`src/rtl/pipe_pkg.sv`:
```
// Shared types and default sizes for the pixel pipeline.
// Holds the pixel type, FSM states and shift-register operations.
package pipe_pkg;

  localparam int PIXEL_W  = 24;
  localparam int TAPS     = 5;
  localparam int LINE_LEN = 640;

  typedef logic [PIXEL_W-1:0] pixel_t;

  typedef enum logic [1:0] {
    IDLE,
    FILL,
    RUN,
    FLUSH
  } state_t;

  typedef enum logic [1:0] {
    SR_HOLD,
    SR_LOAD,
    SR_WRITE,
    SR_SHIFT
  } sr_op_t;

endpackage

```
`src/rtl/window_shift_reg.sv`:
```
// TAPS-deep pixel shift register for the window assembler.
// Ports: op/idx/din select load, write or shift; sr_nxt is the next contents.
module window_shift_reg #(
  parameter  int PIXEL_W = pipe_pkg::PIXEL_W,
  parameter  int TAPS    = pipe_pkg::TAPS,
  localparam int IW      = $clog2(TAPS)
) (
  input  logic               clock,
  input  logic               reset_n,
  input  pipe_pkg::sr_op_t   op,
  input  logic [IW-1:0]      idx,
  input  logic [PIXEL_W-1:0] din,
  output logic [PIXEL_W-1:0] sr_last,
  output logic [PIXEL_W-1:0] sr_nxt [TAPS]
);
  import pipe_pkg::*;

  localparam int R = (TAPS - 1) / 2;

  logic [PIXEL_W-1:0] sr [TAPS];

  assign sr_last = sr[TAPS-1];

  // sr_nxt is also what the output register captures
  always_comb begin
    sr_nxt = sr;
    unique case (op)
      SR_LOAD: begin
        for (int i = 0; i < TAPS; i++)
          if (i <= R) sr_nxt[i] = din;
      end
      SR_WRITE: begin
        for (int i = 0; i < TAPS; i++)
          if (idx == IW'(i)) sr_nxt[i] = din;
      end
      SR_SHIFT: begin
        for (int i = 0; i < TAPS - 1; i++)
          sr_nxt[i] = sr[i+1];
        sr_nxt[TAPS-1] = din;
      end
      default: ;
    endcase
  end

  always_ff @(posedge clock) begin
    if (!reset_n) sr <= '{default: '0};
    else          sr <= sr_nxt;
  end

endmodule

```
`src/rtl/pixel_window_assembler.sv`:
```
// Builds edge-replicated TAPS-wide horizontal windows from a pixel stream.
// Ports: in_* valid/ready pixel input, out_* window output, line_err sticky.
module pixel_window_assembler #(
  parameter  int PIXEL_W  = pipe_pkg::PIXEL_W,
  parameter  int TAPS     = pipe_pkg::TAPS,
  parameter  int LINE_LEN = pipe_pkg::LINE_LEN,
  localparam int CW       = $clog2(LINE_LEN)
) (
  input  logic               clock,
  input  logic               reset_n,
  input  logic               in_valid,
  output logic               in_ready,
  input  logic [PIXEL_W-1:0] in_pixel,
  input  logic               in_sol,
  output logic               out_valid,
  input  logic               out_ready,
  output logic [PIXEL_W-1:0] out_pixels [TAPS],
  output logic [CW-1:0]      out_col,
  output logic               out_eol,
  output logic               line_err
);
  import pipe_pkg::*;

  localparam int R  = (TAPS - 1) / 2;
  localparam int IW = $clog2(TAPS);
  localparam int NW = $clog2(LINE_LEN + 1);
  localparam int FW = $clog2(R + 1);

  state_t             st, st_d;
  logic [NW-1:0]      n, n_d;
  logic [FW-1:0]      fc, fc_d;
  sr_op_t             op;
  logic [IW-1:0]      wr_idx;
  logic [PIXEL_W-1:0] din;
  logic [PIXEL_W-1:0] sr_last;
  logic [PIXEL_W-1:0] sr_nxt [TAPS];
  logic               slot_free, acc;
  logic               ld, first, last, err_set;

  assign slot_free = !out_valid || out_ready;
  assign in_ready  = reset_n && (st != FLUSH) && slot_free;
  assign acc       = in_valid && in_ready;
  assign wr_idx    = IW'(R) + IW'(n);

  window_shift_reg #(
    .PIXEL_W (PIXEL_W),
    .TAPS    (TAPS)
  ) u_sr (
    .clock   (clock),
    .reset_n (reset_n),
    .op      (op),
    .idx     (wr_idx),
    .din     (din),
    .sr_last (sr_last),
    .sr_nxt  (sr_nxt)
  );

  always_ff @(posedge clock) begin
    if (!reset_n) st <= IDLE;
    else          st <= st_d;
  end

  always_comb begin
    st_d    = st;
    n_d     = n;
    fc_d    = fc;
    op      = SR_HOLD;
    din     = in_pixel;
    ld      = 1'b0;
    first   = 1'b0;
    last    = 1'b0;
    err_set = 1'b0;
    unique case (st)
      IDLE: begin
        if (acc && in_sol) begin
          op   = SR_LOAD;
          n_d  = NW'(1);
          st_d = FILL;
        end
      end
      FILL, RUN: begin
        if (acc && in_sol) begin
          // new line mid-line: drop the partial one, no flush
          err_set = 1'b1;
          op      = SR_LOAD;
          n_d     = NW'(1);
          st_d    = FILL;
        end else if (acc) begin
          n_d = n + NW'(1);
          if (st == FILL) begin
            op = SR_WRITE;
            if (n_d == NW'(TAPS - R)) begin
              ld    = 1'b1;
              first = 1'b1;
              st_d  = RUN;
            end
          end else begin
            op = SR_SHIFT;
            ld = 1'b1;
            if (n_d == NW'(LINE_LEN)) begin
              st_d = FLUSH;
              fc_d = '0;
            end
          end
        end
      end
      FLUSH: begin
        if (slot_free) begin
          op   = SR_SHIFT;
          din  = sr_last;
          ld   = 1'b1;
          fc_d = fc + FW'(1);
          if (fc == FW'(R - 1)) begin
            last = 1'b1;
            st_d = IDLE;
            n_d  = '0;
          end
        end
      end
      default: st_d = IDLE;
    endcase
  end

  always_ff @(posedge clock) begin
    if (!reset_n) begin
      n          <= '0;
      fc         <= '0;
      out_valid  <= 1'b0;
      out_pixels <= '{default: '0};
      out_col    <= '0;
      out_eol    <= 1'b0;
      line_err   <= 1'b0;
    end else begin
      n  <= n_d;
      fc <= fc_d;
      if (ld) begin
        out_valid  <= 1'b1;
        out_pixels <= sr_nxt;
        out_col    <= first ? '0 : out_col + CW'(1);
        out_eol    <= last;
      end else if (out_ready) begin
        out_valid <= 1'b0;
      end
      if (err_set) line_err <= 1'b1;
    end
  end

endmodule

```
`config.mk`:
```
export PLATFORM = ihp-sg13g2
export DESIGN_NAME = pixel_window_assembler
export DESIGN_NICKNAME = d
export VERILOG_FILES = /design/src/rtl/pipe_pkg.sv /design/src/rtl/window_shift_reg.sv /design/src/rtl/pixel_window_assembler.sv
export SDC_FILE = /design/constraint.sdc
export NUM_CORES = 1
export LEC_CHECK = 0
export ABC_AREA = 1
export BUFFER_PORTS_ARGS = -buffer_cell sg13g2_buf_1
export CAP_MARGIN = 5
export CORE_UTILIZATION = 40
export CTS_CLUSTER_DIAMETER = 60
export DETAILED_ROUTE_END_ITERATION = 10
export GPL_ROUTABILITY_DRIVEN = 1
export PLACE_DENSITY_LB_ADDON = 0.1
export SYNTH_ARGS = -nofsm -noshare
export SYNTH_HDL_FRONTEND = slang
export SYNTH_SLANG_ARGS = --single-unit
```
`constraint.sdc`:
```
create_clock -name clock -period 2.5 [get_ports clock]
set_clock_uncertainty 0.05 [all_clocks]
set_input_delay 0.5 -clock clock [delete_from_list [all_inputs] [get_ports clock]]
set_output_delay 0.5 -clock clock [all_outputs]
set_load 0.005 [all_outputs]
```
==> flow_summary_export.csv, run 1 <==
group,metric,value,unit
status,status,"completed",
sta,fin_crit,2.12,ns
setup_path,setup.worst_path.start_class,"register",
grt,grt_overflow,0,
drt,dr.pass1.iters,5,
drt,wl_per_cell,28.9,µm
clock_tree,insertion_delay,0.31,ns
synth,ys_types,34,
pwr,pwr_density_cell,363,mW/mm²
synth,synthCells,1461,
min_path,hp-class,"reg2reg",
floorplan,rows,64,
flow_run,drv_cap,0,
drt,ant_nets,0,
finish,syn_to_final_growth,23.6,%
floorplan,start_util,40.4,%
synth,synth_top_cells_by_area,"dfrbpq_1, o21ai_1, a21oi_1",
synth,yosys_register_bits,267,
sta,rsz0062_at_grt,"false",
placed_design,place_ws,0.0908,ns
grt,grtUsageTotal,9.77,%
synth,yosysMostFrequentCell,"dfrbpq_1",
grt,grt_pass1_vias,11600,
clock_tree,postCtsHoldBufs,0,
floorplan,ios,163,
floorplan,dieArea,0.0777,mm²
floorplan,fp.coreArea,0.0589,mm²
grt,grt_pass1_wl,86200,µm
synth,synth_flop_cell,"dfrbpq_1",
finish,fin_area,0.0294,mm²
clock_tree,clk_root_buffer_cell,"buf_8",
setup_path,crit_arrival,2.24,ns
clock_tree,clk_pin_slew_worst_paths,0.03,ns
grt,antenna_found_initial,0,
placed_design,dp_hpwl,47400,µm
clock_tree,cts_tree,"done",
sta,tightest_slew,0.490,ns
synth,avgSynthCellArea,16.3,µm²
synth,synth_top_area_share,55.1,%
setup_path,required,2.62,ns
grt,grt_max_degree,9,
clock_tree,cts.sinks,267,
sta,drv_fanout,0,
setup_path,worst-path-max-fanout,8,
pwr,vdd_drop_max,12900,µV
clock_tree,cts_resized,0,
drt,vias,11500,
drt,via_per_inst,5.71,
placed_design,dpl_cell_area,0.0270,mm²
sta,slew_headroom,80.4,%
finish,nNetsFinal,2030,
setup_path,end_kind,"register",
finish,utilization,49.9,%
finish,drive_above_1_share,5.55,%
sta,hold_viol,0,
pwr,leakage,1980,nW
sta,tns,0,ns
clock_tree,post-cts-setup-buffers,0,
drt,drt_iter0_drc,567,
clock_tree,ctsHtreeMaxLevel,3,
sta,setup_violations,0,
synth,synth_common_cells,"dfrbpq_1, o21ai_1, nor2_1",
sta,slew_viol_final,0,
floorplan,nWellTaps,0,
sta,fmax,471,MHz
sta,setup_ws,0.378,ns
sta,post-route-period-util,84.9,%
placed_design,portBuffers,162,
synth,seq_area_frac_synth,55.1,%
clock_tree,cts_buffer_depth,3,
drt,routed_wl,58300,µm
synth,yosysTopAreaCell,"dfrbpq_1",
finish,num_antenna_cells,0,
setup_path,path_class,"reg2reg",
floorplan,fp.dieH,279,µm
drt,drc,0,
clock_tree,cts_made_buffers,48,
placed_design,gp_congestion,0.497,
synth,yosysWarnings,1,
synth,synth.cell_area,0.0238,mm²
floorplan,fp.dieW,279,µm
path summary, 6_finish.rpt:
path | from | endpoint | slack [ns] | cells past startpoint
hold reg to reg | out_pixels[0]$_SDFFE_PN0P_ | out_pixels[0]$_SDFFE_PN0P_ | 0.24 | 2
setup / recovery | st[1]$_SDFFE_PN0P_ | out_pixels[85]$_SDFFE_PN0P_ | 0.38 | 12
hold / removal | out_pixels[0]$_SDFFE_PN0P_ | out_pixels[0]$_SDFFE_PN0P_ | 0.24 | 2
setup reg to reg | st[1]$_SDFFE_PN0P_ | out_pixels[85]$_SDFFE_PN0P_ | 0.38 | 12
kinds of logic (layout without fill, tap and decap cells):
| kind of cell | Yosys count | in the layout | share of synthesized area [%] |
|---|---|---|---|
| AO/OA/AOI/OAI | 492 | 492 | 20.5 |
| other | 1 | 267 | 0.0305 |
| buffers and inverters | 238 | 529 | 8.49 |
| flip-flops | 267 | 267 | 55.1 |
| XOR/XNOR | 5 | 5 | 0.305 |
| AND/OR/NAND/NOR | 458 | 458 | 15.6 |
area by class of cell:
cell class / instances / area (µm²)
fill: 3478 / 29500
sequential: 267 / 13100
clock inverter: 11 / 65.3
clock buffer: 56 / 2300
multi-input combinational: 955 / 8650
inverter: 120 / 673
tie: 267 / 1940
timing repair buffer: 342 / 2650
routing by layer:
metal	wire, µm	track usage [%]	share of wire, %
Metal2	30900	24.3	53
Metal4	2060	0.105	3.5
Metal3	25300	15.5	43
Metal5	15	0	0.026
placed cells by master (no fill, tap or decap), drive strengths merged:
cell type,instances
nor2,207
a21o,15
a21oi,195
nor4,3
nand4,4
o21ai,208
buf,398
inv,131
or3,7
dfrbpq,267
nor3,29
xnor2,5
a221oi,60
nand3b,2
nand3,23
nand2b,36
nor2b,9
and3,1
nand2,122
and2,13
a22oi,14
or2,2
tiehi,267
through the flow:
| stage | hold WS, ns | power, W | instances |
|---|---|---|---|
| finish | 0.240 | 0.0107 | 2018 |
| global route | 0.250 | 0.0109 | 2018 |
| CTS | 0.243 | 0.0107 | 2018 |
| detailed placement | 0.233 | 0.00637 | 1951 |
| global placement | 0.227 | 0.00637 | 1951 |
| floorplan | 0.223 | 0.00622 | 1727 |
power by group:
group / switching (W) / internal, W / total, W
Sequential: 0.0000314 / 0.00590 / 0.00593
Combinational: 0.000287 / 0.000108 / 0.000395
Clock: 0.00140 / 0.00294 / 0.00434
Total: 0.00171 / 0.00895 / 0.0107
registers in the layout (all words and copies together), names as in the netlist, 2 cells and up:
signal and flops:
u_sr.sr_last 24, fc 2, st 2, out_pixels 120
n 10, u_sr.sr 96, out_col 10
critical path, stage by stage (launching register included):
cell and delay, ns:
dfrbpq_1 0.23, nand2_2 0.14, inv_1 0.06, nand2_1 0.20, buf_8 0.15, buf_8 0.08
buf_2 0.12, o21ai_1 0.29, inv_1 0.19, nand3_1 0.09, nand2_1 0.08, a221oi_1 0.20
a21oi_1 0.11
(Power assumes the default switching activity.)
==> inputs of run 2 (changes only) <==
==> constraint.sdc (replaced) <==
create_clock -name clock -period 2.1 [get_ports clock]
set_clock_uncertainty 0.05 [all_clocks]
set_input_delay 0.42 -clock clock [delete_from_list [all_inputs] [get_ports clock]]
set_output_delay 0.42 -clock clock [all_outputs]
set_load 0.005 [all_outputs]
==> flow_summary_export.csv, run 2 (synthesized netlist as in run 1, its figures left out) <==
group,metric,value,unit
status,status,"completed",
clock_tree,clk_root_buffer_cell,"buf_8",
pwr,vdd_drop_max,13900,µV
sta,tightest_slew,0.442,ns
setup_path,end_kind,"register",
setup_path,worst-path-max-fanout,8,
finish,drive_above_1_share,7.61,%
drt,vias,11600,
sta,rsz0062_at_grt,"false",
placed_design,gp_congestion,0.496,
finish,regMostFlops,"out_pixels",
clock_tree,cts_buffer_depth,3,
sta,timing.hold.ws,0.233,ns
sta,post-route-period-util,91.8,%
pwr,leakage,1950,nW
floorplan,ios,163,
placed_design,place_ws,-0.0205,ns
finish,final_common_cell,"buf_1",
setup_path,required,2.22,ns
finish,fin_area,0.0299,mm²
sta,hold_viol,0,
drt,wl_per_cell,28.0,µm
floorplan,start_util,40.4,%
drt,dr.pass1.iters,4,
finish,fillers,3495,
drt,wl_metal2,30800,µm
finish,nNetsFinal,2087,
grt,grt_pass1_vias,11700,
placed_design,portBuffers,162,
drt,ant_nets,0,
floorplan,dieArea,0.0777,mm²
placed_design,dp_hpwl,47000,µm
floorplan,rows,64,
sta,drv_fanout,0,
grt,grtUsageTotal,9.73,%
sta,fin_crit,1.93,ns
setup_path,crit_arrival,2.05,ns
placed_design,dpl_cell_area,0.0276,mm²
drt,drc,0,
grt,grt_overflow,0,
setup_path,setup.worst_path.start_class,"register",
drt,drt_iter0_drc,603,
clock_tree,ctsHtreeMaxLevel,3,
grt,antenna_found_initial,0,
floorplan,fp.dieW,279,µm
drt,wl_metal4,1990,µm
clock_tree,cts_tree,"done",
sta,slew_viol_final,0,
setup_path,path_class,"reg2reg",
min_path,hp-class,"reg2reg",
finish,multi_input_area,0.00866,mm²
floorplan,fp.coreArea,0.0589,mm²
sta,fmax,518,MHz
drt,routed_wl,58100,µm
flow_run,drv_cap,0,
finish,largest_reg_flops,120,
clock_tree,post-cts-setup-buffers,0,
floorplan,fp.dieH,279,µm
clock_tree,clk_pin_slew_worst_paths,0.03,ns
pwr,pwr_density_cell,416,mW/mm²
clock_tree,insertion_delay,0.31,ns
clock_tree,cts_made_buffers,48,
floorplan,nWellTaps,0,
finish,seqCellArea,0.0131,mm²
drt,via_per_inst,5.59,
drt,routed-wl-metal3,25400,µm
finish,syn_to_final_growth,25.7,%
sta,setup_ws,0.171,ns
finish,num_antenna_cells,0,
finish,final_cell_mix,"buf_1, dfrbpq_1, tiehi, o21ai_1, nor2_1",
grt,grt_pass1_wl,86100,µm
sta,slew_headroom,82.4,%
grt,grt_max_degree,9,
clock_tree,cts.sinks,267,
sta,setup_violations,0,
run 2: worst paths after layout:
path                               startpoint                          end  slack, ns  depth (start not counted)
hold / removal    out_pixels[22]$_SDFFE_PN0P_  out_pixels[22]$_SDFFE_PN0P_       0.23                          2
setup reg to reg            n[0]$_SDFFE_PN0P_  out_pixels[88]$_SDFFE_PN0P_       0.17                         14
hold reg to reg   out_pixels[22]$_SDFFE_PN0P_  out_pixels[22]$_SDFFE_PN0P_       0.23                          2
setup / recovery            n[0]$_SDFFE_PN0P_  out_pixels[88]$_SDFFE_PN0P_       0.17                         14
run 2: cell type report:
type	count	share of cell area, %
sequential	267	43.8
multi-input combinational	955	29.0
timing repair buffer	399	11.0
clock buffer	52	7.02
tie	267	6.49
inverter	120	2.25
clock inverter	15	0.401
run 2: layer usage:
layer   part of all wire [%]  GRT usage, %
Metal5                     0             0
Metal4                   3.4         0.194
Metal3                    44          15.4
Metal2                    53          24.1
run 2: what timing repair did:
item,CTS,global route
hold buffers,0,0
endpoints found under the setup margin,0,15
gates resized for setup,0,1
hold endpoints to repair,0,0
run 2: worst max-delay path: stages, from the launching register on:
cell      delay, ns
dfrbpq_1       0.25
nand3_1        0.15
nor2_2         0.10
nand3_1        0.18
xnor2_1        0.17
nor2_2         0.08
nand2_1        0.07
nand2_2        0.06
nand2_2        0.10
inv_8          0.09
buf_8          0.10
buf_2          0.07
buf_1          0.15
buf_1          0.11
a21oi_1        0.06
run 2: where the power goes:
part	switching, W	internal (W)
clock network	0.00165	0.00322
logic	0.000345	0.000150
registers	0.0000372	0.00702
run 2: stage by stage:
step           total power, W  std cells  TNS, ns  utilization [%]
6_report               0.0124       2075        0             50.7
5_1_grt                0.0127       2075        0             50.7
4_1_cts                0.0125       2075        0             50.7
3_5_place_dp          0.00761       2008  -0.0205             46.9
3_3_place_gp          0.00761       2007  -0.0387             46.9
2_1_floorplan         0.00741       1727        0                -
